$ cat src/rtl/unspiral.sv
// Spiral-order to raster-order matrix decoder: fill one matrix fully, then drain it fully.
// Optional data_out_last output is enabled by defining UNSPIRAL_LAST_EN.
module unspiral #(
  parameter int DATA_WIDTH = 8,
  parameter int R_WIDTH    = 3,
  parameter int C_WIDTH    = 3
) (
  input  logic                  clk,
  input  logic                  rst,
  input  logic [R_WIDTH-1:0]    row,
  input  logic [C_WIDTH-1:0]    col,
  input  logic [DATA_WIDTH-1:0] data_in,
  input  logic                  data_in_valid,
  output logic                  data_in_rdy,
  output logic [DATA_WIDTH-1:0] data_out,
  output logic                  data_out_valid,
  input  logic                  data_out_rdy,
`ifdef UNSPIRAL_LAST_EN
  output logic                  data_out_last,
`endif
  output logic [1:0]            state_dbg
);
  // Handshake: a beat moves on a rising edge where valid && rdy; the producer holds
  // data/valid stable until that edge, and rdy never depends combinationally on valid.
  localparam int MAX_R = 1 << R_WIDTH;
  localparam int MAX_C = 1 << C_WIDTH;
  localparam int TW    = R_WIDTH + C_WIDTH;

  typedef enum logic [1:0] {IDLE = 2'd0, FILL = 2'd1, DRAIN = 2'd2} state_t;
  typedef enum logic [1:0] {L2R = 2'd0, U2D = 2'd1, R2L = 2'd2, D2U = 2'd3} dir_t;

  state_t state, state_next;
  dir_t   dir, cur_dir, nxt_dir;

  logic [R_WIDTH-1:0] wr_r, top, bot, rd_r, row_reg;
  logic [R_WIDTH-1:0] cur_r, cur_top, cur_bot, nxt_r, nxt_top, nxt_bot;
  logic [C_WIDTH-1:0] wr_c, lft, rgt, rd_c, col_reg;
  logic [C_WIDTH-1:0] cur_c, cur_lft, cur_rgt, nxt_c, nxt_lft, nxt_rgt;
  logic [TW-1:0]      cnt, total, cur_cnt, cur_total, nxt_cnt;
  logic               in_acc, out_acc, rd_last_c, rd_last_r;

  logic [DATA_WIDTH-1:0] mem [MAX_R][MAX_C];

  always_comb begin
    in_acc    = data_in_valid && data_in_rdy;
    out_acc   = data_out_valid && data_out_rdy;
    rd_last_c = (rd_c == col_reg - C_WIDTH'(1));
    rd_last_r = (rd_r == row_reg - R_WIDTH'(1));

    // In IDLE the walk starts from freshly derived bounds so the first beat steps correctly.
    if (state == IDLE) begin
      cur_r     = '0;
      cur_c     = '0;
      cur_top   = '0;
      cur_bot   = row - R_WIDTH'(1);
      cur_lft   = '0;
      cur_rgt   = col - C_WIDTH'(1);
      cur_dir   = L2R;
      cur_cnt   = '0;
      cur_total = TW'(row) * TW'(col);
    end else begin
      cur_r     = wr_r;
      cur_c     = wr_c;
      cur_top   = top;
      cur_bot   = bot;
      cur_lft   = lft;
      cur_rgt   = rgt;
      cur_dir   = dir;
      cur_cnt   = cnt;
      cur_total = total;
    end

    nxt_r   = cur_r;
    nxt_c   = cur_c;
    nxt_top = cur_top;
    nxt_bot = cur_bot;
    nxt_lft = cur_lft;
    nxt_rgt = cur_rgt;
    nxt_dir = cur_dir;
    case (cur_dir)
      L2R: if (cur_c == cur_rgt) begin
             nxt_top = cur_top + R_WIDTH'(1); nxt_dir = U2D; nxt_r = cur_r + R_WIDTH'(1);
           end else nxt_c = cur_c + C_WIDTH'(1);
      U2D: if (cur_r == cur_bot) begin
             nxt_rgt = cur_rgt - C_WIDTH'(1); nxt_dir = R2L; nxt_c = cur_c - C_WIDTH'(1);
           end else nxt_r = cur_r + R_WIDTH'(1);
      R2L: if (cur_c == cur_lft) begin
             nxt_bot = cur_bot - R_WIDTH'(1); nxt_dir = D2U; nxt_r = cur_r - R_WIDTH'(1);
           end else nxt_c = cur_c - C_WIDTH'(1);
      default: if (cur_r == cur_top) begin
             nxt_lft = cur_lft + C_WIDTH'(1); nxt_dir = L2R; nxt_c = cur_c + C_WIDTH'(1);
           end else nxt_r = cur_r - R_WIDTH'(1);
    endcase
    nxt_cnt = cur_cnt + TW'(1);

    state_next = state;
    case (state)
      IDLE, FILL: if (in_acc) state_next = (nxt_cnt == cur_total) ? DRAIN : FILL;
      DRAIN:      if (out_acc && rd_last_c && rd_last_r) state_next = IDLE;
      default:    state_next = IDLE;
    endcase

    data_out_valid = (state == DRAIN);
    data_out       = data_out_valid ? mem[rd_r][rd_c] : '0;
`ifdef UNSPIRAL_LAST_EN
    data_out_last  = data_out_valid && rd_last_c && rd_last_r;
`endif
  end

  assign state_dbg = state;

  always_ff @(posedge clk or posedge rst) begin
    if (rst) begin
      state       <= IDLE;
      data_in_rdy <= 1'b0;
      wr_r        <= '0;
      wr_c        <= '0;
      top         <= '0;
      bot         <= '0;
      lft         <= '0;
      rgt         <= '0;
      dir         <= L2R;
      cnt         <= '0;
      total       <= '0;
      row_reg     <= '0;
      col_reg     <= '0;
      rd_r        <= '0;
      rd_c        <= '0;
    end else begin
      state       <= state_next;
      data_in_rdy <= (state_next != DRAIN);
      if (in_acc) begin
        wr_r <= nxt_r;
        wr_c <= nxt_c;
        top  <= nxt_top;
        bot  <= nxt_bot;
        lft  <= nxt_lft;
        rgt  <= nxt_rgt;
        dir  <= nxt_dir;
        cnt  <= nxt_cnt;
        if (state == IDLE) begin
          row_reg <= row;
          col_reg <= col;
          total   <= cur_total;
        end
      end
      // Read pointers return to [0][0] on the final accept, ready for the next matrix.
      if (out_acc) begin
        if (rd_last_c) begin
          rd_c <= '0;
          rd_r <= rd_last_r ? '0 : rd_r + R_WIDTH'(1);
        end else begin
          rd_c <= rd_c + C_WIDTH'(1);
        end
      end
    end
  end

  always_ff @(posedge clk) begin
    if (in_acc) mem[cur_r][cur_c] <= data_in;
  end
endmodule

$ cat config.mk
export PLATFORM = asap7
export DESIGN_NAME = unspiral
export DESIGN_NICKNAME = d
export VERILOG_FILES = /design/src/rtl/unspiral.sv
export SDC_FILE = /design/constraint.sdc
export NUM_CORES = 1
export LEC_CHECK = 0
export BUFFER_PORTS_ARGS = -buffer_cell BUFx2_ASAP7_75t_R
export CELL_PAD_IN_SITES_DETAIL_PLACEMENT = 1
export CELL_PAD_IN_SITES_GLOBAL_PLACEMENT = 2
export CORE_UTILIZATION = 30
export CORNER = WC
export DETAILED_ROUTE_END_ITERATION = 16
export GPL_TIMING_DRIVEN = 0
export PLACE_DENSITY = 0.6
export SYNTH_ARGS = -nofsm -noshare
export SYNTH_HDL_FRONTEND = slang
export SYNTH_SLANG_ARGS = --single-unit
export TNS_END_PERCENT = 30
$ cat constraint.sdc
# times in ps, capacitances in fF
create_clock -name clk -period 713 [get_ports clk]
set_input_delay 0 -clock clk [delete_from_list [all_inputs] [get_ports clk]]
set_output_delay 0 -clock clk [all_outputs]
set_load 2 [all_outputs]
==> impl_metrics.tcl <==
set metrics [dict create \
    cts_buffer_depth 3 \
    die_area_um2 1510 \
    cp.required_ps 713 \
    final_antenna_net_count 0 \
    synthFlopType "DFFHQNx1" \
    grt_pass1_wl_um 22500 \
    finalSetupTns_ps 0 \
    cts.htree.levels 2 \
    synth-seq-cells 559 \
    power_density_nw_per_um2 9390 \
    cts.clk_slew.worst_paths_ps 26 \
    drt_wl_total_um 17300 \
    port_buffers 17 \
    status "completed" \
    io_pins 30 \
    power.leakage_nw 5300 \
    worstPathCellList "BUFx6f, BUFx12f, BUFx6f, OA211x2, AOI211x1, OA22x2, AO21x1, AO32x1, BUFx2, BUFx2" \
    grtUsageTotal_pct 13.3 \
    crit_path_max_incr_delay_ps 96 \
    max_freq_mhz 1420 \
    synth_area_leaders "DFFHQNx1 (37%), AO21x1 (13%), NOR2x1 (7.8%), OA211x2 (7.5%), NAND2x1 (6.7%)" \
    yosysSeqAreaShare_pct 41.1 \
    num-nets-final 3452 \
    max_slew.worst_pin.slew_ps 198 \
    diodes 0 \
    core_um2 1350 \
    cts_tree "built" \
    start_util_pct 30.1 \
    grt_max_degree 26 \
    rsz0062_at_grt "yes" \
    cts_made_buffers 38 \
    post-route-period-util_pct 98.7 \
    hold_path.class "in -> reg" \
    wl_per_cell_um 4.56 \
    hold_viol 0 \
    min_period_ps 704 \
    regArea_um2 167 \
    num-fill-cells 7562 \
    synth_top_area_cell "DFFHQNx1" \
    syn_to_final_growth_pct 9.73 \
    crit_path_end_kind "output pin" \
    largest-register "mem" \
    clkLatencyLatePin_ps 144 \
    drc_errors 0 \
    layout.cells.non_filler 3804 \
    relSlewSlack_pct 38.2 \
    syn_area_um2 406 \
    cp_data_arrival_time_ps 704 \
    die_h_um 38.8 \
    vias 33300 \
    firstDrtPassIters 4 \
    startpoint_type "flop" \
    irDropWorstVdd_mv 2.78 \
    dp_hpwl_um 12300 \
    synthCells 3272 \
    place_inst 3677 \
    viasPerCell 8.74 \
    first_global_vias 28300 \
    drive_above_1_share_pct 25.3 \
    path_max_fanout 10 \
    cts_root_buf "BUFx8" \
    fp.dieW_um 38.8 \
    async_flop_share_pct 8.41 \
    drtIter0Drc 973 \
    final_util_pct 33.0 \
    netlist.area_leader.share_pct 36.7 \
    largest_reg_flops 512 \
    fin_worst_skew_ps 14.4 \
    grt_overflow 0 \
    cts_sinks 559 \
    maxSlewViolCount 0 \
    ys_types 45 \
    multi_input_area_um2 204 \
    reg.largest.list "mem (512), cnt (6), total (6)" \
    gp_congestion 0.674 \
    ys_warn_count 1 \
    syn_avg_cell_area_um2 0.124 \
    max_cap_violations 0 \
    finalSetupViolations 0 \
    hold_ws_ps 14.4 \
    rows 136 \
    path_class "reg -> out" \
    cpMaxStageDelayCell "DFFASRHQNx1" \
]
worst paths after layout:
path,slack [ps],from,depth (start not counted),end
max reg2reg,98,state_dbg[1],9,mem[2][21]
min,14,data_in_valid,5,lft[1]
max,9,rd_r[1],10,data_out[5]
max in group asynchronous,548,rst,8,wr_c[0]
min in group asynchronous,32,rst,7,total[5]
min reg2reg,80,mem[0][45],1,mem[0][45]
layout make-up:
type	count	share of cell area, %
Clock buffer	63	3.69
Sequential cell	559	37.5
Multi-Input combinational cell	2143	45.8
Tap cell	341	2.23
Buffer	286	6.08
Inverter	283	2.80
Timing Repair Buffer	75	1.32
Tie cell	47	0.461
Clock inverter	7	0.186
per-stage QoR:
stage / power (W) / setup slack, ps / area (um2)
after CTS: 0.00413 / -1.42 / 445
after global placement: 0.00340 / 53.4 / 420
final: 0.00419 / 9.46 / 446
after detailed placement: 0.00342 / 51.4 / 420
after global routing: 0.00427 / -4.69 / 446
after floorplan: 0.00292 / 240 / 408
cell usage after synthesis (all sizes together), types with 2 or more instances:
library cell    n
AND2           78
AND3          199
AND4           19
AND5            2
AO21          605
AO211           2
AO22            8
AO221          12
AO32            6
AOI21          12
AOI211          7
AOI22           3
BUF           286
DFFASRHQN      47
DFFHQN        512
INV           283
NAND2         310
NAND3           3
NOR2          361
NOR3            2
OA21           35
OA211         261
OA22            2
OA31            3
OAI21           8
OAI22           3
OR2            15
OR3           138
OR4             8
XNOR2          23
XOR2           14
power breakdown:
part           internal, W  switching, W  total, W
registers          0.00124      0.000201   0.00145
clock network     0.000381      0.000290  0.000671
logic             0.000952       0.00111   0.00207
placed cells by master, fill, tap and decap left out, types with 3 or more instances in the layout:
| cell | instances |
|---|---|
| AND2x2 | 62 |
| AND2x4 | 16 |
| AND3x1 | 198 |
| AND4x1 | 19 |
| AO21x1 | 604 |
| AO221x1 | 12 |
| AO22x1 | 7 |
| AO32x1 | 6 |
| AOI211x1 | 7 |
| AOI21x1 | 12 |
| AOI22x1 | 3 |
| BUFx10 | 8 |
| BUFx12f | 5 |
| BUFx16f | 37 |
| BUFx2 | 218 |
| BUFx24 | 3 |
| BUFx3 | 63 |
| BUFx4f | 45 |
| BUFx6f | 40 |
| BUFx8 | 5 |
| DFFASRHQNx1 | 47 |
| DFFHQNx1 | 512 |
| INVx1 | 277 |
| INVx2 | 4 |
| INVx3 | 5 |
| NAND2x1 | 309 |
| NAND3x1 | 3 |
| NOR2x1 | 361 |
| OA211x2 | 261 |
| OA21x2 | 35 |
| OA31x2 | 3 |
| OAI21x1 | 8 |
| OAI22x1 | 3 |
| OR2x2 | 15 |
| OR3x1 | 138 |
| OR4x1 | 8 |
| TIEHIx1 | 47 |
| XNOR2x2 | 22 |
| XOR2x2 | 14 |
per-layer routing:
metal / global-route usage, % / wire length (um) / vias to the layer above
M7: 0.333 / 57 / -
M6: 0.0975 / 29 / 11
M5: 2.59 / 467 / 17
M4: 3.37 / 1470 / 241
M3: 26.6 / 8160 / 2135
M2: 31.7 / 7140 / 19600
M1: - / - / 11200
what timing repair did:
| item | 4_1_cts | 5_1_grt |
|---|---|---|
| pin swaps | 0 | 6 |
| hold endpoints to repair | 150 | 0 |
| endpoints found under the setup margin | 8 | 8 |
| setup buffers | 2 | 0 |
| hold buffers | 55 | 0 |
| gates resized for setup | 138 | 44 |
kinds of logic (layout without fill, tap and decap cells):
logic type / Yosys count / in the layout / share of synthesized area (%)
adders and majority gates: 2 / 2 / 0.0825
other: 1 / 47 / 0.0108
DFF: 559 / 559 / 41.1
buffers and inverters: 569 / 714 / 8.67
and+or+nand+nor: 1136 / 1136 / 24.9
AOI/OAI and AO/OA: 968 / 968 / 23.8
xor gates and xnor gates: 37 / 37 / 1.46
critical path, delay by kind of cell (launching register included):
kind	cells	cell delay [ps]
AOI/OAI and AO/OA	5	245
buffers and inverters	5	194
DFF	1	96
Note: power is estimated with default switching activity, not from simulation.
